===== src/rtl/mult_div_unit.sv =====
// mult_div_unit: iterative 32-bit multiply/divide unit with HI/LO for the MIPS150 execute stage.
// Latency: MULT(U)/DIV(U) write HI/LO 32 edges after accept (33 for signed ops with SIGNED_MULDIV_EN); MTHI/MTLO write at the accept edge.
// Backpressure: start is ignored while busy; the pipeline stalls on busy. Optional macro: SIGNED_MULDIV_EN.
module mult_div_unit #(
  parameter int WIDTH = 32,
  parameter int CNT_W = 5
) (
  input  logic             Clock,
  input  logic             Reset,
  input  logic             start,
  input  logic [2:0]       op,
  input  logic [WIDTH-1:0] A,
  input  logic [WIDTH-1:0] B,
  output logic             busy,
  output logic             done,
  output logic [WIDTH-1:0] HI,
  output logic [WIDTH-1:0] LO
);

  localparam logic [2:0] S_IDLE = 3'd0;
  localparam logic [2:0] S_MUL  = 3'd1;
  localparam logic [2:0] S_DIV  = 3'd2;
`ifdef SIGNED_MULDIV_EN
  localparam logic [2:0] S_FIX  = 3'd3;
`endif
  localparam logic [2:0] S_DONE = 3'd4;

  logic [2:0]         state;
  logic [CNT_W-1:0]   cnt;
  // acc is the product accumulator for multiply and {remainder, quotient} for divide
  logic [2*WIDTH-1:0] acc;
  logic [WIDTH-1:0]   opa;   // multiplicand
  logic [WIDTH-1:0]   opb;   // multiplier (shifts right) or divisor
  logic [WIDTH-1:0]   hi_q;
  logic [WIDTH-1:0]   lo_q;
  logic               done_q;

  logic [WIDTH-1:0]   in_a;
  logic [WIDTH-1:0]   in_b;
  logic               last;

  logic [WIDTH:0]     mul_sum;
  logic [2*WIDTH-1:0] mul_next;
  logic [WIDTH:0]     div_shift;
  logic [WIDTH+1:0]   div_diff;
  logic               div_ok;
  logic [2*WIDTH-1:0] div_next;

`ifdef SIGNED_MULDIV_EN
  logic               sgn_op;    // current mult/div is signed and needs the FIX cycle
  logic               is_div;
  logic               neg_q;     // operand signs differ: negate product / quotient
  logic               neg_r;     // dividend negative: remainder takes its sign
  logic               div_zero;
  logic [2*WIDTH-1:0] fix_prod;
  logic [WIDTH-1:0]   fix_quot;
  logic [WIDTH-1:0]   fix_rem;
`endif

  // Operand conditioning at accept: signed ops iterate on magnitudes
`ifdef SIGNED_MULDIV_EN
  always_comb begin
    in_a = A;
    in_b = B;
    if (op[1] && A[WIDTH-1]) in_a = -A;
    if (op[1] && B[WIDTH-1]) in_b = -B;
  end
`else
  always_comb begin
    in_a = A;
    in_b = B;
  end
`endif

  // One shift-add multiply step and one restoring divide step, shared by the FSM
  always_comb begin
    last      = &cnt;
    mul_sum   = {1'b0, acc[2*WIDTH-1:WIDTH]} + {1'b0, (opb[0] ? opa : {WIDTH{1'b0}})};
    mul_next  = {mul_sum, acc[WIDTH-1:1]};
    div_shift = acc[2*WIDTH-1:WIDTH-1];
    div_diff  = {1'b0, div_shift} - {2'b00, opb};
    div_ok    = ~div_diff[WIDTH+1];
    div_next  = {(div_ok ? div_diff[WIDTH-1:0] : div_shift[WIDTH-1:0]), acc[WIDTH-2:0], div_ok};
  end

`ifdef SIGNED_MULDIV_EN
  // Sign correction of the magnitude result during the FIX cycle
  always_comb begin
    fix_prod = neg_q ? -acc : acc;
    fix_quot = neg_q ? -acc[WIDTH-1:0] : acc[WIDTH-1:0];
    fix_rem  = neg_r ? -acc[2*WIDTH-1:WIDTH] : acc[2*WIDTH-1:WIDTH];
    if (div_zero) fix_quot = {WIDTH{1'b1}};
  end
`endif

  // Control FSM, datapath registers and architectural HI/LO
  always_ff @(posedge Clock or posedge Reset) begin
    if (Reset) begin
      state  <= S_IDLE;
      cnt    <= '0;
      acc    <= '0;
      opa    <= '0;
      opb    <= '0;
      hi_q   <= '0;
      lo_q   <= '0;
      done_q <= 1'b0;
`ifdef SIGNED_MULDIV_EN
      sgn_op   <= 1'b0;
      is_div   <= 1'b0;
      neg_q    <= 1'b0;
      neg_r    <= 1'b0;
      div_zero <= 1'b0;
`endif
    end else begin
      done_q <= 1'b0;
      case (state)
        S_IDLE, S_DONE: begin
          if (start) begin
`ifdef SIGNED_MULDIV_EN
            sgn_op   <= op[1] & ~op[2];
            is_div   <= op[0];
            neg_q    <= op[1] & (A[WIDTH-1] ^ B[WIDTH-1]);
            neg_r    <= op[1] & A[WIDTH-1];
            div_zero <= (B == '0);
`endif
            case (op)
              3'b000, 3'b010: begin
                opa   <= in_a;
                opb   <= in_b;
                acc   <= '0;
                cnt   <= '0;
                state <= S_MUL;
              end
              3'b001, 3'b011: begin
                opb   <= in_b;
                acc   <= {{WIDTH{1'b0}}, in_a};
                cnt   <= '0;
                state <= S_DIV;
              end
              3'b100: begin
                hi_q  <= A;
                state <= S_IDLE;
              end
              3'b101: begin
                lo_q  <= A;
                state <= S_IDLE;
              end
              default: ;
            endcase
          end
        end
        S_MUL: begin
          acc <= mul_next;
          opb <= opb >> 1;
          cnt <= cnt + {{(CNT_W-1){1'b0}}, 1'b1};
          if (last) begin
`ifdef SIGNED_MULDIV_EN
            if (sgn_op) state <= S_FIX;
            else
`endif
            begin
              hi_q   <= mul_next[2*WIDTH-1:WIDTH];
              lo_q   <= mul_next[WIDTH-1:0];
              done_q <= 1'b1;
              state  <= S_DONE;
            end
          end
        end
        S_DIV: begin
          acc <= div_next;
          cnt <= cnt + {{(CNT_W-1){1'b0}}, 1'b1};
          if (last) begin
`ifdef SIGNED_MULDIV_EN
            if (sgn_op) state <= S_FIX;
            else
`endif
            begin
              hi_q   <= div_next[2*WIDTH-1:WIDTH];
              lo_q   <= div_next[WIDTH-1:0];
              done_q <= 1'b1;
              state  <= S_DONE;
            end
          end
        end
`ifdef SIGNED_MULDIV_EN
        S_FIX: begin
          if (is_div) begin
            hi_q <= fix_rem;
            lo_q <= fix_quot;
          end else begin
            hi_q <= fix_prod[2*WIDTH-1:WIDTH];
            lo_q <= fix_prod[WIDTH-1:0];
          end
          done_q <= 1'b1;
          state  <= S_DONE;
        end
`endif
        default: state <= S_IDLE;
      endcase
    end
  end

  // Status and architectural outputs
  always_comb begin
    busy = (state == S_MUL) || (state == S_DIV);
`ifdef SIGNED_MULDIV_EN
    if (state == S_FIX) busy = 1'b1;
`endif
    done = done_q;
    HI   = hi_q;
    LO   = lo_q;
  end

endmodule


===== config.mk =====
export PLATFORM = asap7
export DESIGN_NAME = mult_div_unit
export DESIGN_NICKNAME = d
export VERILOG_FILES = /design/src/rtl/mult_div_unit.sv
export SDC_FILE = /design/constraint.sdc
export NUM_CORES = 1
export LEC_CHECK = 0
export ABC_CLOCK_PERIOD_IN_PS = 1305
export BUFFER_PORTS_ARGS = -buffer_cell BUFx2_ASAP7_75t_R
export CAP_MARGIN = 15
export CORE_ASPECT_RATIO = 1.5
export CORE_MARGIN = 3
export CORE_UTILIZATION = 62
export CORNER = WC
export CTS_CLUSTER_DIAMETER = 5
export DETAILED_ROUTE_END_ITERATION = 16
export GPL_ROUTABILITY_DRIVEN = 0
export PLACE_DENSITY = 0.83
export SETUP_SLACK_MARGIN = 5.0
export SLEW_MARGIN = 20
export SYNTH_ARGS = -nofsm -noshare
export SYNTH_HDL_FRONTEND = slang
export SYNTH_SLANG_ARGS = --single-unit

===== constraint.sdc =====
# times in ps, capacitances in fF
create_clock -name Clock -period 1305 [get_ports Clock]
set_clock_uncertainty 10 [all_clocks]
set_input_delay 261 -clock Clock [delete_from_list [all_inputs] [get_ports Clock]]
set_output_delay 261 -clock Clock [all_outputs]
set_load 10 [all_outputs]

After elaboration in Yosys (flattened, before gate mapping)
Cells that the tools add are included.
- add/sub/neg operators: 3
- $mul: 0
- div/mod/pow operators: 0
- magnitude comparators: 0
- equality and inequality tests: 17
- shifts and indexed selects: 0
- multiplexer cells: 27
- bitwise gates (word level): 1
- reduce and logical (&&, ||, !) cells: 20
- operators with widths (operator ; count):
    $mux W32 ; 12
    $pmux W32 S3 ; 2
    $pmux W64 S3 ; 1
    $pmux W64 S2 ; 1
    $mux W64 ; 1
    $pmux W32 S2 ; 1
    $sub A33 B32 Y34 ; 1
    $add A32 B32 Y33 ; 1
    $reduce_and A3 Y1 ; 5
    $reduce_and A5 Y1 ; 3
    $mux W5 ; 2
    $pmux W5 S2 ; 1
    $reduce_or A2 Y1 ; 5
    $eq A3 B2 Y1 const B ; 3
    $eq A3 B3 Y1 const B ; 3
    $pmux W3 S3 ; 1
    $ne A2 B2 Y1 const B ; 4
    $eq A3 B1 Y1 const B ; 2
    $logic_not A3 Y1 ; 2
    $mux W3 ; 2
    $ne A2 B1 Y1 const B ; 3
    $pmux W3 S2 ; 1
    $add A5 B1 Y5 const B ; 1
    $ne A4 B2 Y1 const B ; 1
    other kinds (7) ; 9
- register bits: 201
- bits in latches: 0
- memory bits (writable): 0
- memory bits (read-only): 0
- bits of input ports: 70
- memories: 0

Longest topological paths before layout
Gate-level depths: netlist of the first run.
- depth in word-level cells: 5
- gate-level depth with buffers: 19
- gate-level depth less buffers: 13

Worst setup path before layout of the first run
No wires, ideal clock.
- path kind: register to register
- start: reg opb[0]
- end: reg hi_q[27] (netlist: HI[27])
- arrival: 963.3 ps
- required time: 1260.4 ps
- slack: 297.1 ps
- cell stages (with the launch flop): 20
- path buffers: 7
- period minus slack after synthesis: 1007.9 ps
- path through: DFFASRHQNx1 > BUFx3 > BUFx2 > BUFx3 > BUFx2 > BUFx3 > BUFx2 > OR3x1 > BUFx2 > FAx1 > INVx1 > AO21x1 > AO221x1 > AO21x1 > AO221x1 > AO21x1 > OA31x2 > XNOR2x2 > AO32x1 > OA31x2
- word-level cells in the longest chain between the ends: 4
- ends and longest elaborated chain (what ; RTL line ; text):
    start: declaration ; 33 ; logic [WIDTH-1:0] opb;
    start signal: assignment ; 129 ; opb <= in_b;
    start signal: assignment ; 135 ; opb <= in_b;
    start signal: assignment ; 154 ; opb <= opb >> 1;
    $sub A33 B32 Y34 or $mux W32 (tied branches) ; 81, 78 ;
    $mux W32 or $add A32 B32 Y33 (tied branches) ; 83, 78 ;
    $mux W32 (on tied branches) ; 172, 156 ;
    $pmux W32 S3 * ; 116 ; case (state)
    end signal: assignment ; 162 ; hi_q <= mul_next[2*WIDTH-1:WIDTH];
    end signal: assignment ; 178 ; hi_q <= div_next[2*WIDTH-1:WIDTH];
    end: declaration ; 34 ; logic [WIDTH-1:0] hi_q;
Every way passes the cells marked *; elsewhere a longest branch is shown, timed or not. The select of a mux whose other input is x is not followed.
A chain may end at the register's enable or synchronous reset.

Worst setup path in the final report of the first run
- start: reg acc[38]
- end: reg acc[36]
- word-level cells in the longest chain between the ends: 3
- ends and longest elaborated chain (what ; RTL line ; text):
    start: declaration ; 31 ; logic [2*WIDTH-1:0] acc;
    start signal: assignment ; 136 ; acc <= {{WIDTH{1'b0}}, in_a};
    start signal: assignment ; 153 ; acc <= mul_next;
    start signal: assignment ; 170 ; acc <= div_next;
    $sub A33 B32 Y34 ; 81 ; div_diff = {1'b0, div_shift} - {2'b00, opb};
    $mux W32 ; 83 ; div_next = {(div_ok ? div_diff[WIDTH-1:0] : div_shift[WIDTH-1:0]), acc[WIDTH-2:0], div_ok};
    $pmux W64 S3 ; 116 ;
Every way passes these cells.

==> results.json, run 1 <==
{
  "post-cts-setup-buffers": 0,
  "layoutNonFillerInstCount": 2386,
  "cts_resized": 0,
  "clk_pin_slew_ps": 20,
  "buffer_ports.inserted": 135,
  "startpoint_type": "flip-flop",
  "hpwlAfterDp_um": 5092,
  "io_pins": 136,
  "critPathRequiredTime_ps": 1396,
  "syn-cell-area_um2": 257.0,
  "slew_headroom_pct": 21.23,
  "min_period_over_period_pct": 75.67,
  "leakage_uw": 2.740,
  "track_usage_pct": 11.02,
  "synth_comb_area_leader": "compound AO/OA/AOI/OAI gates",
  "cpPeakStageDelay_ps": 149,
  "vdd_drop_max_v": 0.003232,
  "hold_buffers": 0,
  "rsz0062_at_grt": "no",
  "nets": 2258,
  "wirelength_um": 6682,
  "grt_overflow": 0,
  "num_rows": 91,
  "yosysWarnings": 1,
  "reg2reg_slack_ps": 318,
  "grt_pass1_wl_um": 10010,
  "synthCells": 1950,
  "synth_commonest_cells": "DFFASRHQNx1 (201), INVx1 (200), AO21x1 (187)",
  "cts_buffers": 25,
  "cts_num_sinks": 201,
  "crit_path_end_kind": "flip-flop",
  "syn_to_final_growth_pct": 10.26,
  "final_antenna_net_count": 0,
  "dr.pass1.iters": 5,
  "slew_viol_final": 0,
  "root_buffer": "BUFx8",
  "synthAdderAreaFrac_pct": 1.538,
  "worst-path-buf-inv": 2,
  "clk_path_buf_depth": 3,
  "status": "finished clean",
  "arrival_ps": 1078,
  "yosysMostFrequentCell": "DFFASRHQNx1",
  "tritoncts": "built",
  "critical_path_class": "flip-flop to flip-flop",
  "h-tree-depth": 1,
  "ys_seq_elements": 201,
  "final_area_um2": 283.3,
  "cp_cell_sequence": "INVx1 -> OA211x2 -> OR2x2 -> AO32x1 -> AO21x1 -> AO21x1 -> AOI21x1 -> BUFx3 -> OR3x1 -> AND3x1 -> OA31x2",
  "dieArea_um2": 699.8,
  "critPathSlowestCell": "DFFASRHQNx1",
  "yosysUniqueCellTypes": 52,
  "synthSimpleGateAreaFrac_pct": 18.90,
  "via_count": 20212,
  "cp_max_fo": 30,
  "max_freq_mhz": 1013,
  "placed_area_um2": 270.8,
  "period_needed_ps": 987.4,
  "hold_viol": 0,
  "hp-class": "flip-flop to flip-flop",
  "yosysSeqAreaShare_pct": 29.65,
  "clk_latency_ps": 136,
  "netlist.top_cell.by_area": "DFFASRHQNx1",
  "syn_avg_cell_area_um2": 0.1318,
  "filler_cell_count": 2117,
  "first_iter_violations": 589,
  "dp_cells": 2337,
  "synth_area_leaders": "DFFASRHQNx1 (30%), AO21x1 (6.4%), XNOR2x2 (6.1%)",
  "netlist.area_leader.share_pct": 29.65,
  "synth_compound_area_share_pct": 33.87,
  "grt_pass1_vias": 17871,
  "powerDensity_nw_per_um2": 6105,
  "core-area_um2": 407.3,
  "async_reset_ff_share_pct": 100.0,
  "die_y_um": 30.93,
  "synth_xor_area_share_pct": 7.677,
  "setup_viol": 0,
  "wire_per_inst_um": 2.801,
  "antenna_cells": 0,
  "die_w_um": 22.62,
  "cap_violations": 0,
  "start_util_pct": 63.08,
  "grt_max_degree": 72,
  "timing.critical_path.mode_cell": "AO21x1",
  "critPathTopFamily": "compound AO/OA/AOI/OAI gates",
  "drc": 0,
  "routed_via_density": 8.471,
  "layout-drive-gt1-share_pct": 35.48,
  "ys.flop_type": "DFFASRHQNx1",
  "worst_slew_pin_slew_ps": 252.1,
  "tns_ps": 0
}
## per-layer routing
metal	track usage, %	wire, um	vias to the layer above	share of wire, %
M1	-	-	7154	-
M2	24.48	2079	11022	31
M3	22.60	3294	1867	49
M4	4.226	1109	167	17
M5	2.171	194	2	2.9
M6	0	3	0	0.045
M7	0	0	-	0
## placed cells by master, fill, tap and decap left out, types with 7 or more instances in the layout
cell type	n
BUFx16f	22
AO221x1	21
AND4x1	14
OAI21x1	35
OA33x2	11
XNOR2x2	97
NOR2x1	60
BUFx2	147
DFFASRHQNx1	201
INVx1	198
AO211x2	10
AND2x2	128
AOI22x1	50
NOR3x1	10
OR3x1	46
TIEHIx1	201
AO21x1	187
XOR2x2	26
AO31x2	14
OA21x2	85
OR4x1	16
AND3x1	57
OA22x2	52
AO22x1	40
MAJx2	27
NAND2x1	139
OA211x2	53
AOI21x1	65
AOI211x1	19
AO32x1	34
BUFx5	7
OA31x2	18
OR2x2	34
NAND3x1	9
## final cells by class
cell class	instances	area, um^2	area share (%)
inverter	205	9.200	3.247
sequential	201	76.20	26.89
tie	201	8.792	3.103
tap	182	5.307	1.873
timing repair buffer	163	12.90	4.554
clock buffer	29	8.340	2.943
clock inverter	16	3.310	1.168
multi-input combinational	1389	159.3	56.22
## where the power goes
part / internal (uW) / total (uW) / switching, uW / leakage [uW]
Sequential: 257 / 386 / 128 / 0.503
Combinational: 538 / 1160 / 615 / 2.02
Clock: 114 / 189 / 75.3 / 0.216
## cells by family after synthesis
family	after synthesis
adders and majority gates	29
DFF	201
and+or+nand+nor	528
xor gates and xnor gates	123
AOI/OAI and AO/OA	709
other	1
buffers and inverters	359
## worst paths after layout
kind	start	to	cells past startpoint
max in group asynchronous	Reset	opb[12]	6
max reg2reg	acc[38]	acc[36]	11
min reg2reg	LO[1]	LO[1]	1
max	acc[38]	acc[36]	11
min in group asynchronous	Reset	LO[25]	2
min	LO[1]	LO[1]	1
## worst register-to-register path: stages (launching register included)
cell         delay [ps]
DFFASRHQNx1         149
INVx1                86
OA211x2              87
OR2x2                39
AO32x1               48
AO21x1               55
AO21x1               86
AOI21x1             121
BUFx3               117
OR3x1                64
AND3x1               46
OA31x2               45
## sequential cells by signal (all words and copies together) (netlist names)
register	count
cnt	5
state	3
acc	64
opb	32
LO	32
opa	32
HI	32
done	1
## metrics by stage
| stage | util, % | power, uW | worst slack, ps | hold WS, ps |
|---|---|---|---|---|
| after floorplan | - | 1389 | 63.33 | 69.66 |
| after global placement | 66.47 | 1508 | 367.5 | 73.06 |
| after detailed placement | 66.47 | 1521 | 351.9 | 73.91 |
| after CTS | 69.33 | 1714 | 343.6 | 74.64 |
| after global routing | 69.56 | 1778 | 300.8 | 77.07 |
| final | 69.56 | 1730 | 317.6 | 73.29 |
No activity file was read; power rests on OpenSTA's default activity.
==> run 2: changes to the inputs <==
- ABC_AREA: default -> 1
- ABC_CLOCK_PERIOD_IN_PS: 1305 -> 835
- CORE_UTILIZATION: 62 -> 56
- PLACE_DENSITY: 0.83 -> 0.8
- clock period: 1305 -> 835 ps (I/O delays scaled with it)
==> results.json, run 2 <==
{
  "status": "finished clean",
  "core-area_um2": 441.8,
  "via_count": 19143,
  "cts_buffers": 27,
  "yosysUniqueCellTypes": 42,
  "synthCells": 2084,
  "min_period_over_period_pct": 91.26,
  "yosysWarnings": 1,
  "yosysMostFrequentCell": "INVx1",
  "switching_share_pct": 52.56,
  "reg2reg_slack_ps": 129,
  "rr_endpoint": "acc[56]",
  "cp_max_fo": 23,
  "cts_num_sinks": 201,
  "h-tree-depth": 1,
  "die_y_um": 31.91,
  "arrival_ps": 585,
  "worst_slew_pin_slew_ps": 280.8,
  "syn_to_final_growth_pct": 12.60,
  "dieArea_um2": 742.4,
  "cp.depth": 6,
  "synth_area_leaders": "DFFASRHQNx1 (30%), AOI21x1 (9.1%), NAND2x1 (8.7%)",
  "critPathSlowestCell": "DFFASRHQNx1",
  "clk_latency_ps": 141,
  "final_cell_mix": "INVx1 (350), NAND2x1 (249), NOR2x1 (246), DFFASRHQNx1 (201), TIEHIx1 (201)",
  "layout-drive-gt1-share_pct": 18.68,
  "powerDensity_nw_per_um2": 8008,
  "startpoint": "state[0]",
  "slew_viol_final": 0,
  "hold_buffers": 0,
  "hp-class": "input pin to async pin",
  "clk_path_buf_depth": 3,
  "netlist.top_cell.by_area": "DFFASRHQNx1",
  "root_buffer": "BUFx8",
  "tns_ps": 0,
  "critPathRequiredTime_ps": 658,
  "grt_pass1_vias": 17836,
  "ys_seq_elements": 201,
  "drc": 0,
  "setup_viol": 0,
  "p_comb_share_pct": 66.5,
  "netlist.area_leader.share_pct": 30.41,
  "max_freq_mhz": 1312,
  "first_iter_violations": 316,
  "num_rows": 95,
  "hpwlAfterDp_um": 5144,
  "leakage_uw": 2.760,
  "async_reset_ff_share_pct": 100.0,
  "antenna_cells": 0,
  "startpoint_type": "flip-flop",
  "critPathTopFamily": "buffers and inverters",
  "p_int_uw": 1069,
  "track_usage_pct": 10.21,
  "grt_pass1_wl_um": 9718,
  "period_needed_ps": 762.0,
  "vdd_drop_max_v": 0.002684,
  "syn_avg_cell_area_um2": 0.1202,
  "cap_violations": 0,
  "wire_per_inst_um": 2.468,
  "seq_power_share_pct": 19.6,
  "grt_overflow": 0,
  "whs_ps": 53.01,
  "hold_viol": 0,
  "critical_path_class": "flip-flop to output pin",
  "wirelength_um": 6414,
  "routed_via_density": 7.366,
  "largest_reg_flops": 64,
  "nets": 2460,
  "crit_path_end_kind": "output pin",
  "post-cts-setup-buffers": 0,
  "grt_max_degree": 89,
  "worst-path-buf-inv": 4,
  "cts_resized": 0,
  "crit_end": "busy",
  "p_sw_uw": 1187,
  "largest_register": "acc",
  "final_util_pct": 63.85,
  "start_util_pct": 56.70,
  "r2r.worst_path.cells": 13,
  "dr.pass1.iters": 4,
  "syn-cell-area_um2": 250.5,
  "cpPeakStageDelay_ps": 107,
  "rsz0062_at_grt": "no",
  "buffer_ports.inserted": 135,
  "final_common_cell": "INVx1",
  "die_w_um": 23.27,
  "io_pins": 136,
  "filler_cell_count": 2328,
  "synth_commonest_cells": "INVx1 (351), NAND2x1 (249), NOR2x1 (246)",
  "yosysSeqAreaShare_pct": 30.41,
  "cp_cell_sequence": "INVx1 -> AND3x1 -> NOR2x1 -> BUFx2 -> INVx1 -> BUFx2",
  "tritoncts": "built",
  "rr_startpoint": "opb[0]",
  "clk_pin_slew_ps": 21,
  "slew_headroom_pct": 12.25,
  "final_antenna_net_count": 0,
  "ys.flop_type": "DFFASRHQNx1",
  "pwr-share-clk_pct": 14.0
}
## run 2: changes by cell type in the layout (fill, tap and decap cells not counted), sizes merged, moves of 38 or more
cell,change
OAI21,+94
AND2,-80
INV,+158
XOR2,+38
NOR2,+191
OA21,-46
AOI21,+131
XNOR2,-70
NAND2,+118
OA22,-52
## run 2: area by class of cell
class,instances,area (um^2),share of cell area (%)
clock buffers,30,8.544,3.028
clock inverters,20,4.418,1.566
inverters,361,16.05,5.690
multi-input cells,1434,150.3,53.29
flip-flops and latches,201,76.20,27.01
well taps,190,5.540,1.964
tie cells,201,8.792,3.116
repair buffers,162,12.23,4.336
## run 2: how the worst min path moves through the flow
stage / depth (start not counted) / to / start
CTS: 2 / opa[5] / A[5]
global route: 2 / opa[14] / A[14]
detailed placement: 1 / HI[8] / HI[8]
global placement: 1 / LO[0] / LO[0]
finish: 2 / LO[21] / Reset
floorplan: 1 / HI[12] / HI[12]
## run 2: cell families (layout without fill, tap and decap cells)
| kind of cell | after synthesis | count (layout) | synth area share [%] |
|---|---|---|---|
| xor gates and xnor gates | 91 | 91 | 5.837 |
| buffers and inverters | 448 | 573 | 9.561 |
| and+or+nand+nor | 665 | 665 | 24.12 |
| AOI/OAI and AO/OA | 675 | 675 | 29.84 |
| adders and majority gates | 3 | 3 | 0.2153 |
| DFF | 201 | 201 | 30.41 |
| other | 1 | 201 | 0.01746 |
## run 2: routing by layer
layer	wire, um	global-route usage (%)	vias up	share of wire [%]
M1	-	-	7145	-
M2	1961	20.42	10468	31
M3	3326	22.59	1362	52
M4	846	3.337	168	13
M5	280	2.939	0	4.4
M6	0	0	0	0
M7	0	0	-	0
## run 2: per-stage QoR
stage          std cells  total power (uW)  setup WS, ps  instance area, um^2
2_1_floorplan       2284              1748         186.7                259.3
3_3_place_gp        2549              1917         166.5                269.2
3_5_place_dp        2549              1930         157.7                269.2
4_1_cts             2599              2252         72.90                282.1
5_1_grt             2599              2336         56.68                282.1
6_report            2599              2259         73.00                282.1
## run 2: power by group through the flow
stage | sequential, uW | clock [uW] | combinational (uW)
4_1_cts | 441 | 317 | 1490
2_1_floorplan | 423 | 0 | 1330
5_1_grt | 447 | 327 | 1560
3_5_place_dp | 443 | 0 | 1490
6_report | 442 | 315 | 1500
3_3_place_gp | 442 | 0 | 1480
==> run 3: changes to the inputs <==
==> constraint.sdc (replaced) <==
# times in ps, capacitances in fF
create_clock -name Clock -period 835 [get_ports Clock]
set_clock_uncertainty 10 [all_clocks]
set_input_delay 41.75 -clock Clock [delete_from_list [all_inputs] [get_ports Clock]]
set_output_delay 41.75 -clock Clock [all_outputs]
set_load 10 [all_outputs]
==> results.json, run 3 (synthesis gave the netlist of run 2 again) <==
{
  "drc": 0,
  "hpwlAfterDp_um": 5167,
  "rr_startpoint": "acc[35]",
  "whs_ps": 2.987,
  "min_period_over_period_pct": 86.35,
  "antenna_cells": 0,
  "final_cell_mix": "BUFx2 (365), INVx1 (350), NAND2x1 (249), NOR2x1 (246)",
  "slew_headroom_pct": 22.41,
  "clk_path_buf_depth": 3,
  "filler_cell_count": 2257,
  "max_freq_mhz": 1387,
  "top_usage_layer": "M3",
  "h-tree-depth": 1,
  "worst_slew_pin_slew_ps": 248.3,
  "start_util_pct": 56.70,
  "tns_ps": 0,
  "die_y_um": 31.91,
  "largest_register": "acc",
  "grt_use_m2_pct": 21.08,
  "clk_latency_ps": 139,
  "core-area_um2": 441.8,
  "tritoncts": "built",
  "via_count": 20361,
  "routed_via_density": 7.238,
  "grt_max_degree": 86,
  "reg2reg_slack_ps": 114,
  "rsz0062_at_grt": "no",
  "hold_buffers": 209,
  "hold_viol": 0,
  "setup_viol": 0,
  "powerDensity_nw_per_um2": 7773,
  "r2r.worst_path.cells": 13,
  "rr_endpoint": "acc[54]",
  "track_usage_pct": 10.72,
  "dr.pass1.iters": 4,
  "nets": 2675,
  "leakage_uw": 2.998,
  "status": "finished clean",
  "grt_pass1_vias": 18954,
  "final_antenna_net_count": 0,
  "layoutNonFillerInstCount": 2813,
  "power_uw": 2321,
  "final_util_pct": 67.57,
  "syn_to_final_growth_pct": 19.16,
  "num_rows": 95,
  "period_needed_ps": 721.0,
  "gr-usage-m3_pct": 24.52,
  "crit_path_end_kind": "flip-flop",
  "cts_num_sinks": 201,
  "clk_pin_slew_ps": 20,
  "dp_cells": 2550,
  "grt_overflow": 0,
  "slew_viol_final": 0,
  "post-cts-setup-buffers": 0,
  "buffer_ports.inserted": 135,
  "layout-drive-gt1-share_pct": 25.31,
  "first_iter_violations": 347,
  "critPathRequiredTime_ps": 918,
  "hp-class": "input pin to async pin",
  "cts_resized": 0,
  "wirelength_um": 6749,
  "arrival_ps": 804,
  "startpoint_type": "flip-flop",
  "dieArea_um2": 742.4,
  "use_m4_pct": 3.253,
  "critical_path_class": "flip-flop to flip-flop",
  "wire_per_inst_um": 2.399,
  "cap_violations": 0,
  "cts_buffers": 27,
  "die_w_um": 23.27,
  "largest_reg_flops": 64,
  "grt_pass1_wl_um": 10220,
  "root_buffer": "BUFx8",
  "final_common_cell": "BUFx2",
  "vdd_drop_max_v": 0.004332,
  "cp_max_fo": 12,
  "io_pins": 136
}
-- run 3: metrics by stage --
step	setup slack (ps)	instance area (um^2)
3_5_place_dp	135.0	269.3
5_1_grt	90.96	298.6
6_report	114.0	298.6
2_1_floorplan	187.6	259.3
3_3_place_gp	145.8	269.3
4_1_cts	119.5	298.2
-- run 3: cell type report --
type,instances,area (um^2),share of cell area (%)
flip-flops and latches,201,76.20,25.52
clock inverters,22,5.424,1.817
clock buffers,27,8.223,2.754
well taps,190,5.540,1.856
inverters,361,16.05,5.377
tie cells,201,8.792,2.945
repair buffers,377,27.98,9.371
multi-input cells,1434,150.3,50.36
-- run 3: per-layer routing --
layer	vias up	wire length, um
M7	-	0
M6	0	0
M5	2	251
M4	162	823
M3	1386	3618
M2	11238	2055
M1	7573	-
-- run 3: worst max-delay path by stage --
| stage | startpoint | slack [ps] | end |
|---|---|---|---|
| 6_report | acc[35] | 114 | acc[54] |
| 5_1_grt | acc[35] | 91 | acc[62] |
| 4_1_cts | acc[35] | 120 | acc[62] |
| 3_5_place_dp | acc[35] | 135 | acc[62] |
| 3_3_place_gp | acc[35] | 146 | acc[62] |
| 2_1_floorplan | opb[0] | 188 | HI[19] |
-- run 3: power by group --
| group | leakage [uW] | switching [uW] | internal (uW) |
|---|---|---|---|
| clock network | 0.241 | 137 | 186 |
| registers | 0.449 | 80.9 | 359 |
| logic | 2.31 | 999 | 556 |
| total | 3.00 | 1220 | 1100 |
-- run 3: critical path: stages (launching register included) --
cell         delay, ps
DFFASRHQNx1        128
INVx1               64
NAND2x2             35
OAI21x1             35
INVx2               23
OAI21x1             30
AOI21x1             44
OAI21x1             30
AOI21x1            110
BUFx6f              68
NAND2x1             18
AOI21x1             22
NOR2x1              32
NAND2x1             22
